==> config.mk <==
export PLATFORM = asap7
export DESIGN_NAME = pwm_ctrl
export DESIGN_NICKNAME = d
export VERILOG_FILES = /design/src/rtl/pwm_ctrl.sv
export SDC_FILE = /design/constraint.sdc
export NUM_CORES = 1
export LEC_CHECK = 0
export BUFFER_PORTS_ARGS = -buffer_cell BUFx2_ASAP7_75t_R
export CAP_MARGIN = 20
export CORE_ASPECT_RATIO = 1.75
export CORE_MARGIN = 1
export CORE_UTILIZATION = 30
export CORNER = BC
export DETAILED_ROUTE_END_ITERATION = 8
export PLACE_DENSITY = 0.58
export REMOVE_ABC_BUFFERS = 1
export SLEW_MARGIN = 20
export SYNTH_ARGS = -nofsm -noshare
export SYNTH_HDL_FRONTEND = slang
export SYNTH_SLANG_ARGS = --single-unit
==> constraint.sdc <==
# times in ps, capacitances in fF
create_clock -name clk -period 380 [get_ports clk]
set_input_delay 114 -clock clk [delete_from_list [all_inputs] [get_ports clk]]
set_output_delay 114 -clock clk [all_outputs]
set_load 10 [all_outputs]
==> src/rtl/pwm_ctrl.sv <==
// PWM controller: register slot, prescaler, phase tracker and per-channel duty registers.
// Define PWM_CTRL_SHADOW_EN to commit duty writes only at period boundaries.
module pwm_ctrl #(
  parameter int W     = 6,
  parameter int PWM_R = 8
) (
  input  logic                 clk,
  input  logic                 rst,
  input  logic                 cs,
  input  logic                 write,
  input  logic                 read,
  input  logic [4:0]           addr,
  input  logic [31:0]          wr_data,
  output logic [31:0]          rd_data,
  output logic                 en_tick,
  output logic [W-1:0]         en,
  output logic [W*PWM_R-1:0]   duty_flat,
  output logic                 period_start
);

  localparam logic [PWM_R-1:0] PH_MAX = '1;
  localparam logic [4:0]       A_DIV  = 5'd0;
  localparam logic [4:0]       A_MASK = 5'd1;
  localparam logic [4:0]       A_STAT = 5'd2;
  localparam int               A_DUTY0 = 8;

  logic [31:0]      div_q, div_d;
  logic [31:0]      cnt_q, cnt_d;
  logic [PWM_R-1:0] phase_q, phase_d;
  logic [W-1:0]     mask_q, mask_d;
  logic             tick_q, tick_d;
  logic             pstart_q, pstart_d;
  logic [PWM_R-1:0] pend_q [W];
  logic [PWM_R-1:0] pend_d [W];
  logic [PWM_R-1:0] act_q  [W];
  logic [PWM_R-1:0] act_d  [W];

  logic wr_en, wr_div, boundary;
  logic unused_ok;

  // Reads are side-effect free, so the strobe carries no information here.
  assign unused_ok = read;

  assign wr_en  = cs & write;
  assign wr_div = wr_en && (addr == A_DIV);
  // A divisor write restarts the timebase, so it also cancels a coincident boundary.
  assign boundary = tick_q && (phase_q == PH_MAX) && !wr_div;

  always_comb begin
    div_d    = div_q;
    mask_d   = mask_q;
    tick_d   = (cnt_q == div_q);
    cnt_d    = (cnt_q == div_q) ? 32'd0 : cnt_q + 32'd1;
    phase_d  = tick_q ? phase_q + PWM_R'(1) : phase_q;
    pstart_d = boundary;
    if (wr_div) begin
      div_d   = wr_data;
      cnt_d   = 32'd0;
      tick_d  = 1'b0;
      phase_d = '0;
    end
    if (wr_en && (addr == A_MASK)) mask_d = wr_data[W-1:0];
    for (int i = 0; i < W; i++) begin
      pend_d[i] = pend_q[i];
      act_d[i]  = act_q[i];
`ifdef PWM_CTRL_SHADOW_EN
      // Commit uses the pre-write pending value; a same-edge write waits a period.
      if (boundary) act_d[i] = pend_q[i];
`endif
      if (wr_en && (int'(addr) == A_DUTY0 + i)) begin
        pend_d[i] = wr_data[PWM_R-1:0];
`ifndef PWM_CTRL_SHADOW_EN
        act_d[i]  = wr_data[PWM_R-1:0];
`endif
      end
    end
  end

  always_ff @(posedge clk or posedge rst) begin
    if (rst) begin
      div_q    <= '0;
      cnt_q    <= '0;
      phase_q  <= '0;
      mask_q   <= '0;
      tick_q   <= 1'b0;
      pstart_q <= 1'b0;
      for (int i = 0; i < W; i++) begin
        pend_q[i] <= '0;
        act_q[i]  <= '0;
      end
    end else begin
      div_q    <= div_d;
      cnt_q    <= cnt_d;
      phase_q  <= phase_d;
      mask_q   <= mask_d;
      tick_q   <= tick_d;
      pstart_q <= pstart_d;
      for (int i = 0; i < W; i++) begin
        pend_q[i] <= pend_d[i];
        act_q[i]  <= act_d[i];
      end
    end
  end

  always_comb begin
    rd_data = '0;
    case (addr)
      A_DIV:   rd_data = div_q;
      A_MASK:  rd_data[W-1:0] = mask_q;
      A_STAT:  rd_data[PWM_R-1:0] = phase_q;
      default: begin
        for (int i = 0; i < W; i++) begin
          if (int'(addr) == A_DUTY0 + i) rd_data[PWM_R-1:0] = pend_q[i];
        end
      end
    endcase
  end

  assign en_tick      = tick_q;
  assign period_start = pstart_q;
  assign en           = mask_q;

  for (genvar g = 0; g < W; g++) begin : g_duty
    assign duty_flat[g*PWM_R +: PWM_R] = act_q[g];
  end

endmodule

* After elaboration in Yosys (flattened, before gate mapping)
Index checks and enable logic that the tools add are counted.
** Word-level totals
- Register bits after elaboration :: 128
** Cells by class
- Bitwise logic cells :: 1
- Reduce and logical (&&, ||, !) cells :: 13
- Muxes and demuxes :: 14
- Eq/ne operators :: 10
- Add/subtract/negate cells :: 2
** Operators with widths (count)
- 32-bit 2-to-1 mux :: 2
- 8-bit 2-to-1 mux :: 8
- 32-bit by 1-bit adder with 32-bit output (second input constant) :: 1
- 32-bit equality test :: 1
- 5-bit equality test (second input constant) :: 6
- 24-bit 2-to-1 mux :: 1
- 6-bit one-hot mux with 3 select lines :: 1
- 1-bit logical AND :: 10
- 8-bit by 1-bit adder with 8-bit output (second input constant) :: 1
- 8-bit equality test (second input constant) :: 1
- 2-bit one-hot mux with 3 select lines :: 1
- 5-bit by 1-bit equality test with 1-bit output (second input constant) :: 1
- 5-bit by 2-bit equality test with 1-bit output (second input constant) :: 1
- 5-bit logical NOT :: 1
- 2-bit nonzero test :: 1
- 1-bit AND :: 1
- 1-bit logical NOT :: 1
- 1-bit 2-to-1 mux :: 1

* Longest topological paths before layout
Gate-level depths: netlist (run 1).
- Depth after elaboration :: 8
- Gate-level depth with buffers :: 9
- Gate-level depth less buffers :: 6

* Worst setup path after synthesis (run 1)
No wires, ideal clock.
- Path kind :: input to output
- From :: input addr[4]
- To :: output rd_data[11]
- Slack :: 19.4 ps
- Arrival :: 246.6 ps
- Cell stages on the path :: 4
- Cells stage by stage :: OR5x1 > BUFx2 > BUFx2 > NOR2x1
** Between the ends
- Cells in the longest elaborated chain, start to end :: 2
** RTL lines
- from (decl) :: line 12 : input logic [4:0] addr,
- 5-bit logical NOT :: line 107 : case (addr)
- 24-bit 2-to-1 mux :: line 107
- to (decl) :: line 14 : output logic [31:0] rd_data,
No other way between the ends.

* Worst setup path in the final report (run 1)
- From :: input addr[0]
- To :: output rd_data[3]
** Between the ends
- Cells in the longest elaborated chain, start to end :: 8
- Elaborated cells between the ends (all ways) :: 16
- Classes of those cells :: eq/ne: 8; mux: 7; reduce/logical: 1
** RTL lines
- 5-bit equality test :: line 113 : if (int'(addr) == A_DUTY0 + i) rd_data[PWM_R-1:0] = pend_q[i];
- 8-bit 2-to-1 mux (6 in a row) :: line 113
- 6-bit one-hot mux with 3 select lines * :: line 107
Every way passes the cells marked *; elsewhere a longest branch is shown, timed or not.

==> impl_results.md, run 1 <==
- # clock sinks: 128
- Core Region: 325 um2
- CP max FO: 10
- Clk buf depth: 2
- Worst path arrival time: 262 ps
- #FFs+latches synth: 128
- Area Overhead vs Synth: 28.3%
- Final GP Congestion: 0.565
- Most common cell in the netlist: DFFASRHQNx1
- Post-Syn Instances: 662
- Largest area contributor in the netlist: DFFASRHQNx1
- Synth top area cells: DFFASRHQNx1 49%, NAND2x1 10%, OA21x2 9.0%
- Warnings from Yosys: 1
- PortBufs: 128
- Die area: 409 um2
- Hold Startpoint: phase_q[7]$_DFFE_PP0P_
- Post-detail-place hpwl: 1840 um
- Chip Width: 15.7 um
- IO Pins: 130
- Post-Route WL: 2420 um
- Hold path depth: 1
- Rows: 88
- Slew Viols, Final: 0
- Min-Delay Endpoint: period_start$_DFF_PP0_
- CTS clk-pin slew, worst paths: 9 ps
- Avg Synthesized Cell Area: 0.149 um2
- 1st-iter DRT viols: 173
- Final worst path period share: 0.990
- CP required: 266 ps
- Mapped cell area: 98.8 um2
- Largest net degree at the start of global routing: 61
- Dominant synthesized flop cell: DFFASRHQNx1
- Min Hold Slack: 47.6 ps
- First-pass iteration count of the detailed router: 4
- Worst Max-Slew Pin Slew: 202 ps
- Synth async-reset ratio: 1.00
- ANT nets after route: 0
- Global-route wire length before repair: 3640 um
- Worst VDD drop: 4150 uV
- Power Dens Cells: 13800 nW/um2
- F_max: 2660 MHz
- CTS tree: built
- Root Buffer: BUFx8
- Via count: 6928
- RR Endpoint: cnt_q[28]$_DFF_PP0_
- Register area share after synthesis: 0.491
- Setup TNS: 0 ps
- Clk_skew: 5.15 ps
- Worst setup EP type: primary output
- Synth top cells by count: 128 x DFFASRHQNx1, 114 x NAND2x1, 87 x OA21x2
- TritonCTS Buffers: 17
- Final Non-Filler Cells: 1110
- Vias per std cell: 6.24
- Final setup viols: 0
- RSZ-0062 raised after global routing: false
- Worst skew pair latency: 60 ps
- Netlist cell types: 27
- Final Hold Fails: 0
- Vias in the first global route: 6572
- Hold Path Class: reg2reg
- Layout cell share with drive strength beyond 1: 0.396
- Drt drc: 0
- Reg-to-reg startpoint: cnt_q[0]$_DFF_PP0_
- Worst R2R Path Depth: 6
- Effective utilization at floorplan: 0.304
- Number of instances in the placed design: 1077
- Ant. Diodes: 0
- Post-synth top area share: 0.491
- Crit path kind: in2out
- Tmin final: 376 ps
- Final nets: 963
- Wire per inst: 2.18 um
- Total gr overflow: 0
- Max_cap viols: 0
- Reg2reg setup slack: 76 ps
- Rel. slew slack: 0.370
- H-tree Lvls: 4
- Die span in y: 26.0 um
- Status: completed
- P_leak: 74.1 nW
- Startpoint Class: input pin
- Gr usage total: 0.0728
## per-layer routing
metal	routed length, um	track usage
M2	812	0.135
M3	1330	0.166
M4	181	0.0253
M5	90	0.0261
M6	0	0
M7	0	0
## layout make-up
type | count | area, um2
Tie cell | 128 | 5.60
Multi-Input combinational cell | 425 | 44.4
Tap cell | 176 | 5.13
Inverter | 70 | 3.11
Timing Repair Buffer | 151 | 12.9
Sequential cell | 128 | 48.5
Clock inverter | 7 | 0.554
Clock buffer | 25 | 6.58
Fill cell | 1671 | 198
## per-stage QoR
step	utilization	cell area, um2	total power, mW	setup WS (ps)
floorplan	-	101	0.928	-64.9
global placement	0.365	118	1.01	-7.91
detailed placement	0.365	118	1.02	-7.70
CTS	0.388	126	1.76	0.267
global route	0.391	127	1.80	0.0505
finish	0.391	127	1.75	3.77
## logic make-up after synthesis
kind of cell,synth area share
buffers and inverters,0.0605
xor gates and xnor gates,0.0552
and+or+nand+nor,0.235
other,0.000443
DFF,0.491
AOI/OAI and AO/OA,0.158
## flip-flops by register name (all words and copies together), names as in the netlist
signal        cells
cnt_q            32
phase_q           8
period_start      1
duty_flat        40
en_tick           1
pend_q            8
div_q            32
en                6
## where the power goes
group | total [mW] | internal [mW] | switching [mW]
Combinational | 0.424 | 0.190 | 0.234
Sequential | 0.588 | 0.506 | 0.0820
Clock | 0.742 | 0.497 | 0.245
Total | 1.75 | 1.19 | 0.561
## layout by cell type, fill, tap and decap left out, drive strengths merged
master,count
OR5,7
AO22,3
OA222,6
AND2,10
OAI21,7
OA21,87
OAI22,11
INV,77
OR4,20
OA22,18
XNOR2,5
BUF,176
OR2,23
NAND2,114
NOR2,25
OA211,1
AO221,1
XOR2,29
TIEHI,128
AND3,35
OR3,20
NOR3,2
DFFASRHQN,128
AND4,1
## what timing repair did
item / in CTS / in global routing
pin swaps: 0 / 2
hold buffers: 0 / 0
setup buffers: 0 / 1
endpoints found under the setup margin: 10 / 22
gates cloned: 0 / 1
gates resized for setup: 22 / 32
hold endpoints to repair: 0 / 0
## worst max-delay path, cell delays in order
cell and delay, ps:
BUFx4f 12, BUFx6f 12, OR5x1 35, BUFx6f 18
OA222x2 25, AND3x1 13, NAND2x1 10, BUFx6f 18
## how the worst max path moves through the flow
stage                       start         end  cells past startpoint
after floorplan           addr[4]  rd_data[0]                      4
after global placement    addr[0]  rd_data[3]                      8
after detailed placement  addr[0]  rd_data[2]                      7
after CTS                 addr[2]  rd_data[1]                     10
after global routing      addr[0]  rd_data[3]                      8
final                     addr[0]  rd_data[3]                      8
No activity file was read; power rests on OpenSTA's default activity.
==> run 2, diff against run 1 <==
--- a/config.mk
+++ b/config.mk
@@ -5,14 +5,14 @@
 export SDC_FILE = /design/constraint.sdc
 export NUM_CORES = 1
 export LEC_CHECK = 0
-export BUFFER_PORTS_ARGS = -buffer_cell BUFx2_ASAP7_75t_R
 export CAP_MARGIN = 20
 export CORE_ASPECT_RATIO = 1.75
 export CORE_MARGIN = 1
 export CORE_UTILIZATION = 30
 export CORNER = BC
 export DETAILED_ROUTE_END_ITERATION = 8
-export PLACE_DENSITY = 0.58
+export DONT_BUFFER_PORTS = 1
+export PLACE_DENSITY = 0.54
 export REMOVE_ABC_BUFFERS = 1
 export SLEW_MARGIN = 20
 export SYNTH_ARGS = -nofsm -noshare
==> impl_results.md, run 2 (synthesis results as in run 1) <==
- Final Non-Filler Cells: 1007 (-9.3%)
- Worst setup EP type: primary output
- TritonCTS Buffers: 17 (unchanged)
- Final nets: 861 (-11%)
- Vias in the first global route: 6095 (-7.3%)
- H-tree Lvls: 4 (unchanged)
- Core Region: 325 um2 (unchanged)
- Gr usage total: 0.0722 (-0.000560)
- Worst Max-Slew Pin Slew: 150 ps (-51.2 ps)
- Clk buf depth: 2 (unchanged)
- Tmin final: 368 ps (-7.87 ps)
- Worst VDD drop: 3890 uV (-6.2%)
- Worst R2R Path Depth: 6 (unchanged)
- Rel. slew slack: 0.530 (+0.160)
- Flip-flop count of the largest register after layout: 40 (unchanged)
- First-pass iteration count of the detailed router: 4 (unchanged)
- Effective utilization at floorplan: 0.304 (unchanged)
- Worst setup path end: rd_data[7]
- Slew Viols, Final: 0 (unchanged)
- RSZ-0062 raised after global routing: false
- Min Hold Slack: 47.7 ps (+0.164 ps)
- Max_cap viols: 0 (unchanged)
- CP required: 266 ps (about the same)
- CTS tree: built
- CP max FO: 7 (-3)
- Root Buffer: BUFx8
- Via count: 6631 (-4.3%)
- F_max: 2710 MHz (+2.1%)
- Post-detail-place hpwl: 1820 um (-1.4%)
- Final Hold Fails: 0 (unchanged)
- Post-CTS sizing: 0 (-100%)
- Reg-to-reg startpoint: cnt_q[1]$_DFF_PP0_
- Ant. Diodes: 0 (unchanged)
- Final worst path period share: 0.969 (-0.0207)
- Status: completed
- Chip Width: 15.7 um (unchanged)
- Worst skew pair latency: 60 ps (about the same)
- Cell Area, Placed: 113 um2 (-4.6%)
- Die span in y: 26.0 um (unchanged)
- 1st-iter DRT viols: 107 (-38%)
- Filler instances: 1607 (-3.8%)
- Wire per inst: 2.37 um (+9.1%)
- Die area: 409 um2 (unchanged)
- # clock sinks: 128 (unchanged)
- Rows: 88 (unchanged)
- IO Pins: 130 (unchanged)
- Final setup viols: 0 (unchanged)
- Post-Route WL: 2390 um (-1.0%)
- ANT nets after route: 0 (unchanged)
- Global-route wire length before repair: 3560 um (-2.2%)
- Critical Path Start: addr[2]
- Vias per std cell: 6.58 (+5.5%)
- Largest net degree at the start of global routing: 46 (-25%)
- Area Overhead vs Synth: 21.6%
- Cts-stage hold buffer count: 0 (unchanged)
- Setup repair bufs after CTS: 0 (unchanged)
- Worst path arrival time: 254 ps (-8 ps)
- PortBufs: 0 (-100%)
- Startpoint Class: input pin
- Layout cell share with drive strength beyond 1: 0.314 (-0.0821)
- Final GP Congestion: 0.578 (+2.3%)
- Crit path kind: in2out
- Clk_skew: 6.29 ps (+1.14 ps)
- RR Endpoint: cnt_q[28]$_DFF_PP0_
- Hold Path Class: reg2reg
- Number of instances in the placed design: 976 (-9.4%)
- Total gr overflow: 0 (unchanged)
- Reg2reg setup slack: 84 ps (+8 ps)
- P_leak: 68.7 nW (-7.3%)
- CTS clk-pin slew, worst paths: 9 ps (about the same)
- Drt drc: 0 (unchanged)
- Total design power: 1.72 mW (-1.9%)
- Commonest non-fill, non-tap cells in the layout: 128 x DFFASRHQNx1, 128 x TIEHIx1, 114 x NAND2x1
- Power Dens Cells: 14300 nW/um2 (+3.5%)
- Final instance area: 120 um2 (-5.3%)
[run 2: cell types whose count changed in the layout (fill, tap and decap cells not counted), sizes merged]
| cell | delta |
|---|---|
| INV | -5 |
| BUF | -98 |
[run 2: metrics by stage]
stage	util	TNS [ps]	setup WS (ps)
after floorplan	-	-3599	-64.9
after global placement	0.348	0	14.6
after detailed placement	0.348	0	14.6
after CTS	0.370	0	13.9
after global routing	0.370	0	8.95
final	0.370	0	11.6
[run 2: worst min path at each step]
stage	from	endpoint	slack [ps]	cells past startpoint
floorplan	phase_q[7]$_DFFE_PP0P_	period_start$_DFF_PP0_	44	1
global placement	phase_q[7]$_DFFE_PP0P_	period_start$_DFF_PP0_	47	1
detailed placement	phase_q[7]$_DFFE_PP0P_	period_start$_DFF_PP0_	48	1
CTS	phase_q[7]$_DFFE_PP0P_	period_start$_DFF_PP0_	48	1
global route	phase_q[7]$_DFFE_PP0P_	period_start$_DFF_PP0_	50	1
finish	phase_q[7]$_DFFE_PP0P_	period_start$_DFF_PP0_	48	1
[run 2: report_power, final]
part / total (mW) / switching, mW / leakage (nW) / internal [mW]
registers: 0.586 / 0.0803 / 15.3 / 0.506
clock network: 0.754 / 0.236 / 6.98 / 0.518
logic: 0.380 / 0.221 / 46.4 / 0.158
total: 1.72 / 0.538 / 68.7 / 1.18
[run 2: area by class of cell]
class,instances,area [um2],share of cell area
sequential,128,48.5,0.404
multi-input combinational,425,44.3,0.369
clock buffer,29,7.03,0.0585
timing repair buffer,49,6.33,0.0527
tie,128,5.60,0.0466
tap,176,5.13,0.0427
inverter,70,3.09,0.0257
clock inverter,2,0.175,0.00146
[run 2: critical path, stage by stage]
cell and delay, ps:
INVx1 5, NAND2x1 14, OR4x1 34, BUFx3 22, OAI22x1 9, OR4x1 30
BUFx3 23
[run 2: metal layers]
layer	vias up	wire [um]	global-route usage
M1	2380	-	-
M2	3841	828	0.139
M3	336	1310	0.162
M4	74	181	0.0257
M5	0	66	0.0226
M6	0	0	0
M7	-	0	0
==> run 3, diff against run 2 <==
--- a/config.mk
+++ b/config.mk
@@ -8,11 +8,11 @@
 export CAP_MARGIN = 20
 export CORE_ASPECT_RATIO = 1.75
 export CORE_MARGIN = 1
-export CORE_UTILIZATION = 30
+export CORE_UTILIZATION = 45
 export CORNER = BC
 export DETAILED_ROUTE_END_ITERATION = 8
 export DONT_BUFFER_PORTS = 1
-export PLACE_DENSITY = 0.54
+export PLACE_DENSITY = 0.7
 export REMOVE_ABC_BUFFERS = 1
 export SLEW_MARGIN = 20
 export SYNTH_ARGS = -nofsm -noshare
==> impl_results.md, run 3 (synthesis results as in run 1) <==
- Die area: 285 um2 (-30%)
- Setup repair bufs after CTS: 0 (unchanged)
- CP max FO: 16 (+9)
- Total design power: 1.52 mW (-12%)
- ANT nets after route: 0 (unchanged)
- Buf+Inv Stages, Crit Path: 2 (-1)
- TritonCTS Buffers: 17 (unchanged)
- Slowest cell on the critical path: OR5x1
- RSZ-0062 raised after global routing: false
- CTS clk-pin slew, worst paths: 10 ps (+2 ps)
- Core Util, Final: 0.535 (+0.165)
- Startpoint Class: input pin
- Largest net degree at the start of global routing: 54 (+17%)
- Slew Viols, Final: 0 (unchanged)
- Final worst path period share: 0.982 (+0.0122)
- Clock power frac: 0.366 (-0.072)
- Post-detail-place hpwl: 1720 um (-5.3%)
- Gr usage total: 0.0964 (+0.0241)
- 1st-iter DRT viols: 138 (+29%)
- Final instance area: 116 um2 (-3.7%)
- Drt drc: 0 (unchanged)
- CP required: 266 ps (about the same)
- Global-route wire length before repair: 3450 um (-3.2%)
- Layout cell share with drive strength beyond 1: 0.309 (-0.00499)
- Sequential group share of total power: 0.385 (+0.044)
- F_max: 2680 MHz (-1.2%)
- Status: completed
- Worst path arrival time: 259 ps (+5 ps)
- IO Pins: 130 (unchanged)
- Root Buffer: BUFx4
- Final GP Congestion: 0.554 (-4.0%)
- Die span in y: 21.6 um (-17%)
- Worst VDD drop: 8780 uV (+130%)
- Setup TNS: 0 ps (unchanged)
- Flip-flop count of the largest register after layout: 40 (unchanged)
- Rel. slew slack: 0.492 (-0.0385)
- Delay-heaviest family, CP: simple AND/OR/NAND/NOR gates
- Commonest non-fill, non-tap cells in the layout: 128 x DFFASRHQNx1, 128 x TIEHIx1, 114 x NAND2x1
- Post-CTS sizing: 0 (unchanged)
- Final Hold Fails: 0 (unchanged)
- Clk buf depth: 2 (unchanged)
- CTS tree: built
- Int Pwr: 1.01 mW (-15%)
- P_leak: 63.9 nW (-7.1%)
- Sw Pwr: 515 uW (-4.2%)
- Worst Max-Slew Pin Slew: 163 ps (+12.3 ps)
- Place WS: 10.6 ps (-3.95 ps)
- Wire per inst: 2.30 um (-2.9%)
- Vias per std cell: 6.83 (+3.7%)
- M3 routed wirelength: 1300 um (-0.69%)
- Via count: 6619 (-0.18%)
- Post-Route WL: 2230 um (-6.6%)
- Cts-stage hold buffer count: 0 (unchanged)
- Final setup viols: 0 (unchanged)
- CP cell instances: OR5x1 > BUFx3 > OAI22x1 > OR4x1 > BUFx6f
- PortBufs: 0 (unchanged)
- Tmin final: 373 ps (+4.64 ps)
- Max_cap viols: 0 (unchanged)
- Wire length on M4: 173 um (-4.4%)
- Ant. Diodes: 0 (unchanged)
- Worst skew pair latency: 63 ps (+2 ps)
- H-tree Lvls: 4 (unchanged)
- Core Region: 216 um2 (-33%)
- Crit path kind: in2out
- First-pass iteration count of the detailed router: 4 (unchanged)
- Routed M2 length: 679 um (-18%)
- Final nets: 855 (-0.70%)
- Total gr overflow: 0 (unchanged)
- Worst setup EP type: primary output
- Rows: 72 (-18%)
- Chip Width: 13.2 um (-16%)
- Power Dens Cells: 13100 nW/um2 (-8.2%)
- Vias in the first global route: 6364 (+4.4%)
- Area Overhead vs Synth: 17.1%
- Worst setup margin: 7.01 ps (-4.64 ps)
- Slowest cell delay on critical path: 52 ps (+18 ps)
- Clk_skew: 4.58 ps (-1.71 ps)
- Effective utilization at floorplan: 0.457 (+0.153)
- # clock sinks: 128 (unchanged)
- Cell Area, Placed: 111 um2 (-2.1%)
- Sw frac: 0.339 (+0.0262)
- Logic pwr share: 0.249 (+0.028)
- Hold Path Class: reg2reg
-- run 3: cell types whose count changed in the layout (fill, tap and decap cells not counted), sizes merged --
cell,previous run,this run
INV,72,77
BUF,78,67
-- run 3: per-stage QoR --
step / hold slack, ps / cells
3_5_place_dp: 49.2 / 938
2_1_floorplan: 44.4 / 751
4_1_cts: 49.2 / 969
6_report: 48.0 / 969
5_1_grt: 49.8 / 969
3_3_place_gp: 48.0 / 938
-- run 3: worst paths after layout --
kind | to | slack (ps) | cells past startpoint | startpoint
max reg2reg | cnt_q[28]$_DFF_PP0_ | 74 | 6 | cnt_q[0]$_DFF_PP0_
max | rd_data[6] | 7 | 5 | addr[4]
max in group asynchronous | div_q[6]$_DFFE_PP0P_ | 230 | 2 | rst
min | period_start$_DFF_PP0_ | 48 | 1 | phase_q[7]$_DFFE_PP0P_
min in group asynchronous | div_q[13]$_DFFE_PP0P_ | 51 | 1 | rst
min reg2reg | period_start$_DFF_PP0_ | 48 | 1 | phase_q[7]$_DFFE_PP0P_
-- run 3: metal layers --
layer  global-route usage  share of wire
M2                  0.175           0.30
M3                  0.232           0.58
M4                 0.0290          0.078
M5                 0.0283          0.033
M6                      0              0
M7                      0              0
-- run 3: area by class of cell --
type / instances / area (um2)
clock inverters: 7 / 0.569
tie cells: 128 / 5.60
inverters: 70 / 3.09
clock buffers: 24 / 4.61
multi-input cells: 425 / 44.3
flip-flops and latches: 128 / 48.5
fillers: 1080 / 101
well taps: 144 / 4.20
repair buffers: 43 / 4.87
-- run 3: power groups by stage --
| stage | Sequential (mW) | Combinational, mW | Clock (mW) |
|---|---|---|---|
| global route | 0.591 | 0.391 | 0.578 |
| global placement | 0.593 | 0.373 | 0 |
| floorplan | 0.585 | 0.343 | 0 |
| detailed placement | 0.596 | 0.378 | 0 |
| CTS | 0.587 | 0.379 | 0.561 |
| finish | 0.586 | 0.378 | 0.556 |
